**config.mk**
```make
export PLATFORM = ihp-sg13g2
export DESIGN_NAME = stage_sequencer_flat
export DESIGN_NICKNAME = d
export VERILOG_FILES = /design/src/rtl/stage_sequencer_pkg.sv /design/src/rtl/stage_sequencer_if.sv /design/src/rtl/stage_sequencer_fault_enc.sv /design/src/rtl/stage_sequencer.sv /design/src/flat_wrapper.sv
export SDC_FILE = /design/constraint.sdc
export NUM_CORES = 1
export LEC_CHECK = 0
export ABC_AREA = 1
export BUFFER_PORTS_ARGS = -buffer_cell sg13g2_buf_2
export CAP_MARGIN = 10
export CORE_AREA = 22 22 85 88
export CTS_CLUSTER_DIAMETER = 200
export DETAILED_ROUTE_END_ITERATION = 10
export DIE_AREA = 0 0 107 110
export PLACE_DENSITY = 0.64
export SETUP_SLACK_MARGIN = 0.5
export SLEW_MARGIN = 20
export SYNTH_ARGS = -nofsm -noshare
export SYNTH_HDL_FRONTEND = slang
export SYNTH_HIERARCHICAL = 1
export SYNTH_SLANG_ARGS = --single-unit
```
**constraint.sdc**
```tcl
create_clock -name clk -period 1.1 [get_ports clk]
set_input_delay 0 -clock clk [delete_from_list [all_inputs] [get_ports clk]]
set_output_delay 0 -clock clk [all_outputs]
set_load 0.05 [all_outputs]
```
**src/rtl/stage_sequencer_pkg.sv**
```systemverilog
`default_nettype none
// +----------------------------------------------------------------------------+
// | seq_pkg : stage indices, control_op encoding and fault codes               |
// | Revision: 1.0                                                              |
// +----------------------------------------------------------------------------+
package seq_pkg;

   localparam int STAGE_CONTROL    = 0;
   localparam int STAGE_FETCH      = 1;
   localparam int STAGE_DECODE     = 2;
   localparam int STAGE_READ       = 3;
   localparam int STAGE_EXECUTE    = 4;
   localparam int STAGE_MEMORY     = 5;
   localparam int STAGE_WRITE_BACK = 6;
   localparam int STAGE_UPDATE_PC  = 7;

   typedef enum logic [1:0] {
      CTRL_TRAP    = 2'b00,
      CTRL_EXT_INT = 2'b01,
      CTRL_SW_INT  = 2'b10,
      CTRL_NORMAL  = 2'b11
   } control_op_e;

   localparam logic [2:0] FAULT_INSTR_MISALIGNED = 3'b000;
   localparam logic [2:0] FAULT_INSTR_ACCESS     = 3'b001;
   localparam logic [2:0] FAULT_ILLEGAL          = 3'b010;
   localparam logic [2:0] FAULT_LOAD_MISALIGNED  = 3'b100;
   localparam logic [2:0] FAULT_LOAD_ACCESS      = 3'b101;
   localparam logic [2:0] FAULT_STORE_MISALIGNED = 3'b110;
   localparam logic [2:0] FAULT_STORE_ACCESS     = 3'b111;

   function automatic control_op_e select_ctrl(input logic trap, input logic ext, input logic sw);
      if (trap) return CTRL_TRAP;
      if (ext)  return CTRL_EXT_INT;
      if (sw)   return CTRL_SW_INT;
      return CTRL_NORMAL;
   endfunction

endpackage
`default_nettype wire

```
**src/rtl/stage_sequencer_if.sv**
```systemverilog
`default_nettype none
// +----------------------------------------------------------------------------+
// | stage_sequencer_if : fault/interrupt inputs and stage status outputs       |
// | Revision: 1.0                                                              |
// +----------------------------------------------------------------------------+
interface stage_sequencer_if
   import seq_pkg::*;
#(
   parameter int NUM_STAGES = 8
);
   logic                  stage_ready;
   logic                  illegal_instr_fault;
   logic                  mem_addr_fault;
   logic                  mem_access_fault;
   logic                  mem_fault_is_store;
   logic                  ext_int;
   logic                  sw_int;
   logic                  halt_req;

   logic [NUM_STAGES-1:0] stage_active;
   logic                  stage_first;
   control_op_e           control_op;
   logic [2:0]            fault_num;
   logic                  fault_valid;
   logic                  instr_done;
   logic                  halted;

   modport master (
      output stage_ready, illegal_instr_fault, mem_addr_fault, mem_access_fault,
             mem_fault_is_store, ext_int, sw_int, halt_req,
      input  stage_active, stage_first, control_op, fault_num, fault_valid,
             instr_done, halted
   );

   modport slave (
      input  stage_ready, illegal_instr_fault, mem_addr_fault, mem_access_fault,
             mem_fault_is_store, ext_int, sw_int, halt_req,
      output stage_active, stage_first, control_op, fault_num, fault_valid,
             instr_done, halted
   );
endinterface
`default_nettype wire

```
**src/rtl/stage_sequencer_fault_enc.sv**
```systemverilog
`default_nettype none
// +----------------------------------------------------------------------------+
// | seq_fault_enc : priority encoder for illegal / fetch / load-store faults   |
// | Revision: 1.0                                                              |
// +----------------------------------------------------------------------------+
module seq_fault_enc
   import seq_pkg::*;
(
   input  logic       in_control_i,
   input  logic       in_fetch_i,
   input  logic       in_mem_i,
   input  logic       illegal_i,
   input  logic       addr_fault_i,
   input  logic       access_fault_i,
   input  logic       is_store_i,
   output logic       fault_hit_o,
   output logic [2:0] fault_code_o
);
   logic w_mem_any;

   assign w_mem_any = addr_fault_i | access_fault_i;

   always_comb begin
      fault_hit_o  = 1'b0;
      fault_code_o = FAULT_INSTR_MISALIGNED;
      if (illegal_i && !in_control_i) begin
         fault_hit_o  = 1'b1;
         fault_code_o = FAULT_ILLEGAL;
      end else if (in_fetch_i && w_mem_any) begin
         fault_hit_o  = 1'b1;
         fault_code_o = addr_fault_i ? FAULT_INSTR_MISALIGNED : FAULT_INSTR_ACCESS;
      end else if (in_mem_i && w_mem_any) begin
         fault_hit_o = 1'b1;
         if (addr_fault_i)
            fault_code_o = is_store_i ? FAULT_STORE_MISALIGNED : FAULT_LOAD_MISALIGNED;
         else
            fault_code_o = is_store_i ? FAULT_STORE_ACCESS : FAULT_LOAD_ACCESS;
      end
   end
endmodule
`default_nettype wire

```
**src/rtl/stage_sequencer.sv**
```systemverilog
`default_nettype none
// +----------------------------------------------------------------------------+
// | stage_sequencer : one-hot multi-cycle stage sequencer with fault redirect  |
// | Revision: 1.0                                                              |
// +----------------------------------------------------------------------------+
module stage_sequencer
   import seq_pkg::*;
#(
   parameter int NUM_STAGES  = 8,
   parameter int FETCH_STAGE = 1,
   parameter int MEM_STAGE   = 5,
   parameter int MIN_DWELL   = 2
) (
   input  logic             clk,
   input  logic             reset_n,
   stage_sequencer_if.slave bus
);
   localparam int                    CNT_W            = (MIN_DWELL > 1) ? $clog2(MIN_DWELL) : 1;
   localparam logic [CNT_W-1:0]      CNT_SAT          = CNT_W'(MIN_DWELL - 1);
   localparam logic [NUM_STAGES-1:0] STAGE_CONTROL_OH = NUM_STAGES'(1) << STAGE_CONTROL;

   logic [NUM_STAGES-1:0] stage_q, stage_d;
   logic [CNT_W-1:0]      cnt_q, cnt_d;
   logic                  stage_first_q, stage_first_d;
   logic                  trap_pending_q, trap_pending_d;
   control_op_e           control_op_q, control_op_d;
   logic [2:0]            fault_num_q, fault_num_d;
   logic                  fault_valid_q, fault_valid_d;
   logic                  instr_done_q, instr_done_d;
   logic                  halted_q, halted_d;

   logic                  in_control, in_fetch, in_mem, in_last;
   logic                  cnt_sat, halt_hold, done;
   logic                  fault_hit;
   logic [2:0]            fault_code;

   assign in_control = stage_q[STAGE_CONTROL];
   assign in_fetch   = stage_q[FETCH_STAGE];
   assign in_mem     = stage_q[MEM_STAGE];
   assign in_last    = stage_q[NUM_STAGES-1];
   assign cnt_sat    = (cnt_q == CNT_SAT);
   assign halt_hold  = in_control & bus.halt_req;
   assign done       = cnt_sat & bus.stage_ready & ~halt_hold;

   seq_fault_enc u_fault_enc (
      .in_control_i   (in_control),
      .in_fetch_i     (in_fetch),
      .in_mem_i       (in_mem),
      .illegal_i      (bus.illegal_instr_fault),
      .addr_fault_i   (bus.mem_addr_fault),
      .access_fault_i (bus.mem_access_fault),
      .is_store_i     (bus.mem_fault_is_store),
      .fault_hit_o    (fault_hit),
      .fault_code_o   (fault_code)
   );

   always_comb begin
      stage_d        = stage_q;
      cnt_d          = cnt_sat ? cnt_q : cnt_q + CNT_W'(1);
      stage_first_d  = 1'b0;
      trap_pending_d = trap_pending_q;
      control_op_d   = control_op_q;
      fault_num_d    = fault_num_q;
      fault_valid_d  = 1'b0;
      instr_done_d   = 1'b0;
      halted_d       = cnt_sat & halt_hold;

      // Parked in CONTROL: keep control_op tracking the live interrupt lines.
      if (halted_d)
         control_op_d = select_ctrl(trap_pending_q, bus.ext_int, bus.sw_int);

      if (done) begin
         cnt_d         = '0;
         stage_first_d = 1'b1;
         if (fault_hit) begin
            stage_d        = STAGE_CONTROL_OH;
            fault_num_d    = fault_code;
            fault_valid_d  = 1'b1;
            trap_pending_d = 1'b1;
            control_op_d   = select_ctrl(1'b1, bus.ext_int, bus.sw_int);
         end else begin
            stage_d = {stage_q[NUM_STAGES-2:0], stage_q[NUM_STAGES-1]};
            if (in_control)
               trap_pending_d = 1'b0;
            if (in_last) begin
               instr_done_d = 1'b1;
               control_op_d = select_ctrl(trap_pending_q, bus.ext_int, bus.sw_int);
            end
         end
      end
   end

   always_ff @(posedge clk or negedge reset_n) begin
      if (!reset_n) begin
         stage_q        <= STAGE_CONTROL_OH;
         cnt_q          <= '0;
         stage_first_q  <= 1'b1;
         trap_pending_q <= 1'b0;
         control_op_q   <= CTRL_NORMAL;
         fault_num_q    <= 3'b000;
         fault_valid_q  <= 1'b0;
         instr_done_q   <= 1'b0;
         halted_q       <= 1'b0;
      end else begin
         stage_q        <= stage_d;
         cnt_q          <= cnt_d;
         stage_first_q  <= stage_first_d;
         trap_pending_q <= trap_pending_d;
         control_op_q   <= control_op_d;
         fault_num_q    <= fault_num_d;
         fault_valid_q  <= fault_valid_d;
         instr_done_q   <= instr_done_d;
         halted_q       <= halted_d;
      end
   end

   assign bus.stage_active = stage_q;
   assign bus.stage_first  = stage_first_q;
   assign bus.control_op   = control_op_q;
   assign bus.fault_num    = fault_num_q;
   assign bus.fault_valid  = fault_valid_q;
   assign bus.instr_done   = instr_done_q;
   // Dropping halt_req releases the halt flag in the same cycle.
   assign bus.halted       = halted_q & bus.halt_req;

endmodule
`default_nettype wire
```
**src/flat_wrapper.sv**
```systemverilog
// flat-port wrapper written by rule: the top's interface ports become plain ports
module stage_sequencer_flat import seq_pkg::*;
#(
   parameter int NUM_STAGES  = 8,
   parameter int FETCH_STAGE = 1,
   parameter int MEM_STAGE   = 5,
   parameter int MIN_DWELL   = 2
)
  (clk, reset_n, bus_stage_ready, bus_illegal_instr_fault, bus_mem_addr_fault, bus_mem_access_fault, bus_mem_fault_is_store, bus_ext_int, bus_sw_int, bus_halt_req, bus_stage_active, bus_stage_first, bus_control_op, bus_fault_num, bus_fault_valid, bus_instr_done, bus_halted);
  stage_sequencer_if #(.NUM_STAGES(NUM_STAGES)) bus_i ();
  input  logic clk;
  input  logic reset_n;
  input wire logic [$bits(bus_i.stage_ready)-1:0] bus_stage_ready;
  input wire logic [$bits(bus_i.illegal_instr_fault)-1:0] bus_illegal_instr_fault;
  input wire logic [$bits(bus_i.mem_addr_fault)-1:0] bus_mem_addr_fault;
  input wire logic [$bits(bus_i.mem_access_fault)-1:0] bus_mem_access_fault;
  input wire logic [$bits(bus_i.mem_fault_is_store)-1:0] bus_mem_fault_is_store;
  input wire logic [$bits(bus_i.ext_int)-1:0] bus_ext_int;
  input wire logic [$bits(bus_i.sw_int)-1:0] bus_sw_int;
  input wire logic [$bits(bus_i.halt_req)-1:0] bus_halt_req;
  output wire logic [$bits(bus_i.stage_active)-1:0] bus_stage_active;
  output wire logic [$bits(bus_i.stage_first)-1:0] bus_stage_first;
  output wire logic [$bits(bus_i.control_op)-1:0] bus_control_op;
  output wire logic [$bits(bus_i.fault_num)-1:0] bus_fault_num;
  output wire logic [$bits(bus_i.fault_valid)-1:0] bus_fault_valid;
  output wire logic [$bits(bus_i.instr_done)-1:0] bus_instr_done;
  output wire logic [$bits(bus_i.halted)-1:0] bus_halted;
  assign bus_i.stage_ready = bus_stage_ready;
  assign bus_i.illegal_instr_fault = bus_illegal_instr_fault;
  assign bus_i.mem_addr_fault = bus_mem_addr_fault;
  assign bus_i.mem_access_fault = bus_mem_access_fault;
  assign bus_i.mem_fault_is_store = bus_mem_fault_is_store;
  assign bus_i.ext_int = bus_ext_int;
  assign bus_i.sw_int = bus_sw_int;
  assign bus_i.halt_req = bus_halt_req;
  assign bus_stage_active = bus_i.stage_active;
  assign bus_stage_first = bus_i.stage_first;
  assign bus_control_op = bus_i.control_op;
  assign bus_fault_num = bus_i.fault_num;
  assign bus_fault_valid = bus_i.fault_valid;
  assign bus_instr_done = bus_i.instr_done;
  assign bus_halted = bus_i.halted;
  stage_sequencer #(.NUM_STAGES(NUM_STAGES), .FETCH_STAGE(FETCH_STAGE), .MEM_STAGE(MEM_STAGE), .MIN_DWELL(MIN_DWELL)) u_core (.clk(clk), .reset_n(reset_n), .bus(bus_i));
endmodule
```
==> results of run 1 <==
==> per-layer routing <==
metal / vias to the layer above / global-route usage, % / wire length [um]
Metal4: 0 / 0 / 0
Metal1: 419 / - / -
Metal5: - / 0 / 0
Metal3: 0 / 5.57 / 1230
Metal2: 300 / 9.52 / 1840
==> worst max-delay path by stage <==
stage	startpoint	endpoint	cells after the start
2_1_floorplan	u_core/bus.stage_active[5]$_DFFE_PN0P_	u_core/bus.fault_num[0]$_DFFE_PN0P_	8
3_3_place_gp	u_core/bus.stage_active[0]$_DFFE_PN1P_	u_core/bus.stage_active[6]$_DFFE_PN0P_	7
3_5_place_dp	u_core/bus.stage_active[0]$_DFFE_PN1P_	u_core/bus.stage_active[2]$_DFFE_PN0P_	7
4_1_cts	u_core/bus.stage_active[0]$_DFFE_PN1P_	u_core/bus.fault_num[1]$_DFFE_PN0P_	8
5_1_grt	u_core/bus.stage_active[1]$_DFFE_PN0P_	u_core/bus.stage_active[3]$_DFFE_PN0P_	8
6_report	u_core/bus.stage_active[1]$_DFFE_PN0P_	u_core/bus.stage_active[3]$_DFFE_PN0P_	8
==> sequential cells by signal, summed over array words and instances (netlist names) <==
register / cells
u_core/halted_q: 1
u_core/bus.stage_active: 8
u_core/bus.fault_num: 3
u_core/trap_pending_q: 1
u_core/bus.control_op: 2
u_core/bus.stage_first: 1
u_core/bus.instr_done: 1
u_core/bus.fault_valid: 1
u_core/cnt_q: 1
==> timing repair <==
| item | 4_1_cts | 5_1_grt |
|---|---|---|
| hold buffers | 2 | 0 |
| gates resized for setup | 7 | 32 |
| setup endpoints to repair | 19 | 27 |
| setup buffers | 8 | 8 |
| pin swaps | 3 | 4 |
| endpoints found under the hold margin | 1 | 0 |
==> Yosys cell counts <==
master,count,area [um2]
inv_4,3,32.7
and2_1,1,9.07
nand2b_1,4,36.3
nand3_1,6,54.4
a21oi_1,1,9.07
inv_1,9,49.0
dfrbpq_1,19,931
nor2_1,3,21.8
inv_2,2,14.5
nand2_1,38,276
nand2b_2,2,29.0
nand2_2,5,54.4
nor2_2,5,54.4
==> tightest hold or removal path: stages <==
cell,delay [ns]
buf_2,0.06
nand2_1,0.03
nand2_1,0.04
nand2_1,0.04
nand2_1,0.05
==> power by group <==
| part | total [W] | internal [W] | switching, W |
|---|---|---|---|
| Combinational | 0.00119 | 0.000512 | 0.000678 |
| Sequential | 0.00135 | 0.00126 | 0.0000961 |
| Clock | 0.000262 | 0.000113 | 0.000149 |
| Total | 0.00281 | 0.00188 | 0.000923 |
==> cell type report <==
class                           count  area [um2]  share of cell area (%)
Sequential cell                    19         940                    41.3
Clock buffer                        7        59.9                    2.63
Clock inverter                      1        5.44                   0.239
Multi-Input combinational cell     65         588                    25.8
Inverter                           14        99.8                    4.39
Timing Repair Buffer               48         582                    25.6
==> per-stage QoR <==
stage | hold slack, ns | cell area, um2 | power, W | util [%]
finish | 0.0559 | 2280 | 0.00281 | 56.3
global route | 0.0406 | 2280 | 0.00296 | 56.3
CTS | 0.0186 | 2040 | 0.00261 | 50.5
detailed placement | 0.202 | 1850 | 0.00224 | 45.7
global placement | 0.200 | 1850 | 0.00223 | 45.7
floorplan | 0.0970 | 1580 | 0.00198 | -
==> cells by family after synthesis <==
logic type / after synthesis / share of synthesized area [%]
buffers and inverters: 14 / 6.12
and+or+nand+nor: 64 / 34.1
AOI/OAI and AO/OA: 1 / 0.577
DFF: 19 / 59.2
==> run_results.csv, run 1 <==
group,metric,value,unit
route,wire_per_inst,20.0,um
sta,finalSetupViolCount,0,
clocking,clock_tree_from_tritoncts,"built",
pwr,p_leak,125,nW
synthesis,post_synth.cell_area_avg,16.0,um2
placed_design,place_inst,128,
synthesis,post_synth_inst_count,98,
setup_path,crit_path_end_kind,"flop",
sta,drv_slew,0,
finish,post_route_cells_drive_above_1_share,46.8,%
finish,stdcell_count,154,
worst_hold_path,timing.hold.worst_path_depth,5,
sta,grt_setup_unrepaired,"true",
route,detailedRoute.firstPassIterationCount,3,
die,well_tap_count,0,
die,starting_density_of_the_core,38.9,%
route,ant_nets,0,
sta,worst_pin_slew,0.236,ns
worst_hold_path,min-delay-start,"bus_mem_fault_is_store",
placed_design,place.detailed.hpwl,2.21,mm
route,drt_drc_violations_left,0,
synthesis,synth-seq-cells,19,
route,detail_route.wirelength,3.08,mm
synthesis,synth.lib_cells_used.distinct,13,
sta,max_clock_freq,1.21,GHz
sta,min_period_over_period,75.1,%
clocking,cts.clk_slew.worst_paths,0.06,ns
placed_design,placement.io_buffers,26,
setup_path,ff2ff_setup_slack,0.27,ns
die,floorplan.io_pins,27,
synthesis,yosysSeqAreaShare,59.2,%
finish,layout_commonest_cell,"nand2_1",
placed_design,placer_congestion_estimate,0.492,
finish,layout.cells.most_common_list,"nand2_1 (27), buf_2 (24), buf_1 (17)",
grt,grt_antenna_before_repair,0,
setup_path,worstRegToRegCells,8,
status,run_status,"complete, no violations",
sta,relSlewSlack,90.6,%
setup_path,crit_buf_inv,2,
setup_path,r2r-start,"u_core/bus.stage_active[1]$_DFFE_PN0P_",
clocking,htreeDepth,2,
sta,layout_setup_ws,0.274,ns
finish,fillerInstances,239,
setup_path,path_delay_family,"simple AND/OR/NAND/NOR gates",
sta,setup_tns_final,0,ns
sta,final.setup_skew,0.00838,ns
die,die_x,107,um
finish,area_growth_syn_to_layout,44.8,%
worst_hold_path,worst_hold_path_type,"input pin to flop",
die,fp.dieArea,11800,um2
die,core.rowCount,17,
grt,first_pass_grt_wire_length,4.40,mm
setup_path,setup.worst_path.start_class,"flop",
sta,final_period_minus_worst_setup_slack,0.826,ns
pwr,ir_worst_vdd,12.7,mV
setup_path,critical_path.cell_chain,"inv_4, nand2b_1, nand2b_1, nand2_2, nor2_2, buf_8, nand2_2, nand2_2",
setup_path,critical_path_arrival,0.90,ns
finish,diodes,0,
grt,grt_remaining_overflow,0,
setup_path,crit_fanout,8,
setup_path,worstSetupPathType,"flop to flop",
route,drt-vias-per-instance,4.67,
finish,fin_nets,163,
clocking,cts_num_sinks,19,
die,core,4040,um2
sta,total_count_of_hold_check_failures_in_the_final_report,0,
setup_path,path_common_cell,"nand2_2",
setup_path,critPathRequiredTime,1.17,ns
synthesis,synth.yosys.warnings,5,
clocking,cts-root-to-sink-buffers,2,
die,die_y,110,um
synthesis,synth.cell_area,1570,um2
clocking,cts-root-buf,"buf_2",
grt,grt_max_degree,9,
clocking,cts_made_buffers,5,
grt,number_of_global_route_vias_before_repair,729,
route,drt_iter0_markers,26,
route,dr_total_vias,719,
pwr,powerDensity,1230,nW/um2
setup_path,cp_max_stage_cell,"dfrbpq_2",
sta,drv_fanout,0,
clocking,clock_latency,0.19,ns
setup_path,largest_stage_delay_worst_path,0.20,ns
synthesis,syn_nets,108,
worst_hold_path,hold_end,"u_core/bus.fault_num[1]$_DFFE_PN0P_",
job,timing.max_cap.violations,0,
grt,grtUsageTotal,3.67,%
placed_design,detailedPlace.worstSlack,0.203,ns
setup_path,worst_r2r_endpoint,"u_core/bus.stage_active[3]$_DFFE_PN0P_",
No activity file was read; power rests on OpenSTA's default activity.
==> run 2: changes to the inputs <==
--- a/config.mk
+++ b/config.mk
@@ -5,14 +5,14 @@
 export SDC_FILE = /design/constraint.sdc
 export NUM_CORES = 1
 export LEC_CHECK = 0
-export ABC_AREA = 1
+export ABC_AREA = 0
 export BUFFER_PORTS_ARGS = -buffer_cell sg13g2_buf_2
 export CAP_MARGIN = 10
 export CORE_AREA = 22 22 85 88
 export CTS_CLUSTER_DIAMETER = 200
 export DETAILED_ROUTE_END_ITERATION = 10
 export DIE_AREA = 0 0 107 110
-export PLACE_DENSITY = 0.64
+export PLACE_DENSITY = 0.63
 export SETUP_SLACK_MARGIN = 0.5
 export SLEW_MARGIN = 20
 export SYNTH_ARGS = -nofsm -noshare
==> constraint.sdc (replaced) <==
create_clock -name clk -period 0.8 [get_ports clk]
set_input_delay 0 -clock clk [delete_from_list [all_inputs] [get_ports clk]]
set_output_delay 0 -clock clk [all_outputs]
set_load 0.05 [all_outputs]
==> run 2 against run 1 <==
Compared with the run above:
- utilization increased by 5.0 points
- cell count down 9.1%
- synthesized cell count is 21% lower
- via count down 6.0%
- synthesized area decreased by 2.7%
- the run now ends with negative setup slack unresolved
- sequential cell count unchanged
==> run_results.csv, run 2 <==
group,metric,value,unit
status,run_status,"finished with violations",
status,violations,"negative setup slack",
synthesis,post_synth_inst_count,77,
clocking,cts_num_sinks,19,
sta,layout_setup_ws,-0.0771,ns
grt,first_pass_grt_wire_length,4.85,mm
finish,layout_commonest_cell,"buf_1",
clocking,cts-root-buf,"buf_2",
sta,fin_hold_ws,0.0173,ns
finish,largest_register_ffs,8,
pwr,power.share.combinational,47.3,%
finish,final_core_utilization,61.3,%
route,wire_per_inst,22.8,um
synthesis,synth.cell_area,1530,um2
sta,final.setup_skew,0.00823,ns
pwr,switching_share,30.4,%
sta,final_period_minus_worst_setup_slack,0.877,ns
clocking,cts-hold-fix-buffers,0,
die,core,4040,um2
route,drt_iter0_markers,53,
clocking,cts_made_buffers,5,
pwr,pwr-share-clk,8.5,%
route,dr_total_vias,676,
route,drt-vias-per-instance,4.83,
die,floorplan.io_pins,27,
placed_design,placement.io_buffers,26,
route,drt_drc_violations_left,0,
sta,min_period_over_period,110,%
synthesis,synth.lib_cells_used.distinct,19,
finish,post_route_cells_drive_above_1_share,55.7,%
pwr,p_leak,123,nW
setup_path,crit_path_end_kind,"flop",
finish,layout.cells.most_common_list,"buf_1 (22), buf_8 (21), buf_2 (19)",
worst_hold_path,worst_hold_path_type,"input pin to asynchronous set/reset pin",
setup_path,critPathRequiredTime,0.89,ns
placed_design,place.detailed.hpwl,2.40,mm
synthesis,yosys.area.top_type,"dfrbpq_1",
synthesis,synth-seq-cells,19,
synthesis,synth-main-ff-cell,"dfrbpq_1",
route,detailedRoute.firstPassIterationCount,4,
clocking,cts-root-to-sink-buffers,2,
synthesis,post_synth.cell_area_avg,19.9,um2
route,ant_nets,0,
setup_path,critical_path_arrival,0.96,ns
sta,worst_pin_slew,0.228,ns
placed_design,detailedPlace.worstSlack,-0.0596,ns
die,core.rowCount,17,
synthesis,synth_top_cell_area_share,60.9,%
pwr,power,0.00427,W
synthesis,yosysSeqAreaShare,60.9,%
sta,total_count_of_hold_check_failures_in_the_final_report,0,
synthesis,synth.top_cells.by_area,"dfrbpq_1 (61%), mux2_2 (6.5%), o21ai_1 (4.7%), inv_1 (3.6%), and2_1 (3.6%)",
synthesis,syn_nets,87,
finish,fin_nets,149,
grt,grt_antenna_before_repair,0,
pwr,power.internal,0.00297,W
sta,max_clock_freq,1.14,GHz
die,well_tap_count,0,
clocking,cts.clk_slew.worst_paths,0.06,ns
job,timing.max_cap.violations,0,
pwr,power.net_switching,0.00130,W
die,starting_density_of_the_core,37.9,%
synthesis,synth.most_common_cell,"dfrbpq_1",
pwr,power_frac_seq,44.2,%
clocking,clock_latency,0.20,ns
sta,drv_slew,0,
finish,area_growth_syn_to_layout,61.9,%
grt,number_of_global_route_vias_before_repair,743,
setup_path,worstSetupPathType,"flop to flop",
synthesis,synth.yosys.warnings,5,
clocking,htreeDepth,2,
grt,grt_max_degree,8,
grt,grtUsageTotal,4.03,%
clocking,clock_tree_from_tritoncts,"built",
sta,finalSetupViolCount,15,
finish,diodes,0,
grt,grt_remaining_overflow,0,
setup_path,crit_fanout,6,
die,die_x,107,um
setup_path,setup.worst_path.start_class,"flop",
pwr,ir_worst_vdd,15.6,mV
pwr,powerDensity,1720,nW/um2
die,fp.dieArea,11800,um2
setup_path,worstRegToRegCells,7,
die,die_y,110,um
sta,relSlewSlack,90.9,%
sta,drv_fanout,0,
route,detail_route.wirelength,3.19,mm
synthesis,synth.top_cells.by_count,"dfrbpq_1 (19), inv_1 (10), o21ai_1 (8)",
sta,grt_setup_unrepaired,"true",
placed_design,placer_congestion_estimate,0.505,
[run 2: cell types whose count changed after synthesis, sizes merged, moves of 2 or more]
cell	before	now
and2	1	6
nor3	0	5
nor2b	0	8
nor2	8	4
nand3	6	0
o21ai	0	8
mux2	0	8
nand2	43	3
a21o	0	2
nand2b	6	0
inv	14	11
[run 2: stage by stage]
stage          std cells  cell area, um2  TNS, ns
2_1_floorplan         77            1570   -0.561
3_3_place_gp         120            1930   -0.315
3_5_place_dp         120            1930   -0.519
4_1_cts              134            2330   -0.671
5_1_grt              140            2480    -1.65
6_report             140            2480   -0.815
[run 2: worst max-delay path, stage by stage (launching register included)]
cell and delay (ns):
dfrbpq_2 0.24, inv_8 0.03, nor2b_2 0.06, inv_2 0.03, o21ai_1 0.07, buf_2 0.16, nor2b_1 0.05, mux2_2 0.13
[run 2: cell type report]
cell class                      count  area, um2
Clock inverter                      1       5.44
Clock buffer                        7       59.9
Multi-Input combinational cell     46        555
Sequential cell                    19        951
Fill cell                         205       1560
Timing Repair Buffer               56        813
Inverter                           11       92.5
[run 2: final timing paths]
path | from | slack (ns) | endpoint
hold reg to reg | u_core/bus.stage_active[6]$_DFFE_PN0P_ | 0.34 | u_core/bus.stage_active[7]$_DFFE_PN0P_
setup reg to reg | u_core/bus.stage_active[0]$_DFFE_PN1P_ | -0.08 | u_core/bus.stage_active[4]$_DFFE_PN0P_
min in group clk | bus_halt_req | 0.03 | u_core/bus.stage_active[0]$_DFFE_PN1P_
max in group asynchronous | reset_n | 0.57 | u_core/bus.stage_active[1]$_DFFE_PN0P_
setup / recovery | u_core/bus.stage_active[0]$_DFFE_PN1P_ | -0.08 | u_core/bus.stage_active[4]$_DFFE_PN0P_
hold / removal | reset_n | 0.02 | u_core/bus.stage_active[2]$_DFFE_PN0P_
[run 2: routing by layer]
layer | routed length, um | part of all wire [%] | up-vias | track usage [%]
Metal1 | - | - | 391 | -
Metal3 | 1370 | 43 | 4 | 6.34
Metal4 | 10 | 0.31 | 0 | 0
Metal2 | 1810 | 57 | 281 | 10.2
Metal5 | 0 | 0 | - | 0
[run 2: power by group through the flow]
stage,Clock (W),Combinational (W),Sequential (W)
final,0.000362,0.00202,0.00189
after global routing,0.000410,0.00213,0.00191
after CTS,0.000377,0.00181,0.00189
after detailed placement,0,0.00136,0.00187
after global placement,0,0.00134,0.00186
after floorplan,0,0.000613,0.00216
[run 2: kinds of logic (layout without fill, tap and decap cells)]
group / after synthesis / in the layout / synth area share (%)
mux: 8 / 8 / 10.1
simple gates: 28 / 28 / 18.0
buf+inv: 12 / 75 / 4.63
compound gates: 10 / 10 / 6.41
flops: 19 / 19 / 60.9
[run 2: what timing repair did]
action | 4_1_cts | 5_1_grt
setup endpoints to repair | 40 | 36
gates cloned | 0 | 0
pin swaps | 0 | 2
hold endpoints to repair | 0 | 3
resized for setup | 44 | 18
setup buffers | 6 | 6
==> run 3: changes to the inputs <==
--- a/config.mk
+++ b/config.mk
@@ -5,14 +5,14 @@
 export SDC_FILE = /design/constraint.sdc
 export NUM_CORES = 1
 export LEC_CHECK = 0
-export ABC_AREA = 0
+export ABC_AREA = 1
 export BUFFER_PORTS_ARGS = -buffer_cell sg13g2_buf_2
 export CAP_MARGIN = 10
 export CORE_AREA = 22 22 85 88
 export CTS_CLUSTER_DIAMETER = 200
 export DETAILED_ROUTE_END_ITERATION = 10
 export DIE_AREA = 0 0 107 110
-export PLACE_DENSITY = 0.63
+export PLACE_DENSITY = 0.64
 export SETUP_SLACK_MARGIN = 0.5
 export SLEW_MARGIN = 20
 export SYNTH_ARGS = -nofsm -noshare
==> run 3 against run 2 <==
Compared with the run above:
- routed wire length rose by 13%
- largest power group unchanged
- highest routed layer is now Metal5
- global-route usage is 0.39 points higher
- critical path type unchanged
- worst setup slack improved by 0.043 ns
- the run still ends with negative setup slack unresolved
==> run_results.csv, run 3 (synthesis gave the netlist of run 1 again) <==
group,metric,value,unit
finish,diodes,0,
sta,layout_setup_ws,-0.0339,ns
finish,largest_register_ffs,8,
pwr,powerDensity,1700,nW/um2
setup_path,setup.worst_path.start_class,"flop",
setup_path,worstSetupPathType,"flop to flop",
clocking,clock_latency,0.20,ns
setup_path,ff2ff_setup_slack,-0.03,ns
die,well_tap_count,0,
pwr,power_frac_seq,43.3,%
route,ant_nets,0,
finish,area_growth_syn_to_layout,66.4,%
sta,drv_fanout,0,
setup_path,crit_path_end_kind,"flop",
pwr,power.net_switching,0.00145,W
die,starting_density_of_the_core,38.9,%
placed_design,placer_congestion_estimate,0.495,
grt,metal3_usage,5.80,%
grt,grt_antenna_before_repair,0,
worst_hold_path,worst_hold_path_type,"input pin to asynchronous set/reset pin",
sta,relSlewSlack,94.0,%
job,timing.max_cap.violations,0,
setup_path,r2r-start,"u_core/bus.stage_active[1]$_DFFE_PN0P_",
clocking,clock_tree_from_tritoncts,"built",
grt,grt_max_degree,9,
setup_path,crit_fanout,2,
finish,layout_commonest_cell,"buf_1",
pwr,pwr-share-clk,8.4,%
pwr,power.share.combinational,48.3,%
route,drt_drc_violations_left,0,
placed_design,place.detailed.hpwl,2.25,mm
grt,first_pass_grt_wire_length,5.31,mm
route,wire_per_inst,21.5,um
die,fp.dieArea,11800,um2
pwr,switching_share,32.7,%
clocking,cts.clk_slew.worst_paths,0.06,ns
sta,min_period_over_period,104,%
placed_design,place_inst,133,
grt,groute.layer.metal4.usage,0,%
setup_path,worstRegToRegCells,9,
status,violations,"negative setup slack",
sta,final_period_minus_worst_setup_slack,0.834,ns
grt,number_of_global_route_vias_before_repair,785,
pwr,ir_worst_vdd,17.8,mV
die,floorplan.io_pins,27,
clocking,cts_made_buffers,5,
sta,worst_pin_slew,0.151,ns
grt,highest_utilization_routing_layer_at_the_global_route_stage,"Metal2",
clocking,cts_num_sinks,19,
grt,grtUsageTotal,4.41,%
sta,total_count_of_hold_check_failures_in_the_final_report,0,
clocking,cts-hold-fix-buffers,0,
finish,post_route_cells_drive_above_1_share,58.3,%
grt,gr-usage-metal2,12.6,%
status,run_status,"finished with violations",
finish,stdcell_count,168,
setup_path,worst_r2r_endpoint,"u_core/trap_pending_q$_DFFE_PN0P_",
clocking,cts-root-to-sink-buffers,2,
grt,grt_remaining_overflow,0,
clocking,htreeDepth,2,
sta,grt_setup_unrepaired,"true",
route,detailedRoute.firstPassIterationCount,4,
sta,max_clock_freq,1.20,GHz
sta,setup_tns_final,-0.138,ns
finish,layout.cells.most_common_list,"buf_1 (29), nand2_2 (26), buf_2 (20)",
route,dr_total_vias,827,
setup_path,critPathRequiredTime,0.88,ns
pwr,p_leak,117,nW
route,drt-vias-per-instance,4.92,
die,core,4040,um2
finish,fillerInstances,198,
die,die_x,107,um
sta,drv_slew,0,
die,core.rowCount,17,
placed_design,placement.io_buffers,26,
finish,final_design_area_no_fill,2610,um2
route,detail_route.wirelength,3.62,mm
die,die_y,110,um
setup_path,critical_path_arrival,0.92,ns
sta,final.setup_skew,0.00563,ns
finish,fin_nets,177,
pwr,power.internal,0.00298,W
route,drt_iter0_markers,65,
clocking,cts-root-buf,"buf_2",
placed_design,placedInstanceArea,1930,um2
sta,finalSetupViolCount,11,
run 3: final cells by class:
class | instances | area [um2] | share of cell area [%]
Clock inverter | 1 | 5.44 | 0.208
Inverter | 14 | 122 | 4.65
Multi-Input combinational cell | 65 | 628 | 24.0
Timing Repair Buffer | 62 | 847 | 32.4
Sequential cell | 19 | 953 | 36.4
Clock buffer | 7 | 59.9 | 2.29
run 3: repair_timing:
action	CTS	global route
endpoints found under the hold margin	0	3
setup buffers	16	11
setup endpoints to repair	44	36
resized for setup	60	13
pin swaps	4	3
run 3: routing by layer:
layer,vias to the layer above,routed length (um)
Metal4,2,64
Metal2,364,2230
Metal3,15,1310
Metal5,-,12
Metal1,446,-
run 3: per-stage QoR:
stage / total power (W) / hold WS, ns / setup WS (ns) / util (%)
finish: 0.00444 / 0.00688 / -0.0339 / 64.7
global route: 0.00463 / -0.0130 / -0.0993 / 64.7
CTS: 0.00423 / 0.00316 / -0.0193 / 61.5
detailed placement: 0.00319 / 0.207 / -0.0174 / 47.8
global placement: 0.00318 / 0.206 / -0.00733 / 47.8
floorplan: 0.00278 / 0.0799 / -0.0566 / -
run 3: worst max path at each step:
stage	from	end	slack (ns)	depth (start not counted)
final	u_core/bus.stage_active[1]$_DFFE_PN0P_	u_core/trap_pending_q$_DFFE_PN0P_	-0.03	9
after global routing	u_core/bus.stage_active[1]$_DFFE_PN0P_	u_core/bus.fault_num[1]$_DFFE_PN0P_	-0.1	8
after CTS	u_core/bus.stage_active[0]$_DFFE_PN1P_	u_core/bus.fault_num[0]$_DFFE_PN0P_	-0.02	8
after detailed placement	u_core/bus.stage_active[0]$_DFFE_PN1P_	u_core/bus.fault_num[0]$_DFFE_PN0P_	-0.02	8
after global placement	u_core/bus.stage_active[0]$_DFFE_PN1P_	u_core/bus.fault_num[0]$_DFFE_PN0P_	-0.007	8
after floorplan	u_core/bus.stage_active[5]$_DFFE_PN0P_	u_core/bus.fault_num[0]$_DFFE_PN0P_	-0.06	8
run 3: power groups by stage:
stage | clock [W] | sequential, W | combinational (W)
floorplan | 0 | 0.00220 | 0.000582
global placement | 0 | 0.00189 | 0.00128
detailed placement | 0 | 0.00190 | 0.00129
CTS | 0.000374 | 0.00191 | 0.00195
global route | 0.000432 | 0.00194 | 0.00226
finish | 0.000374 | 0.00192 | 0.00214
run 3: critical path, cell delays in order (launching register included):
cell and delay [ns]:
dfrbpq_2 0.21, inv_4 0.03, nand2b_1 0.05, nand2b_1 0.06
nand2_2 0.07, nor2_2 0.09, buf_2 0.10, nand2_2 0.06
inv_2 0.04, nor2_2 0.02
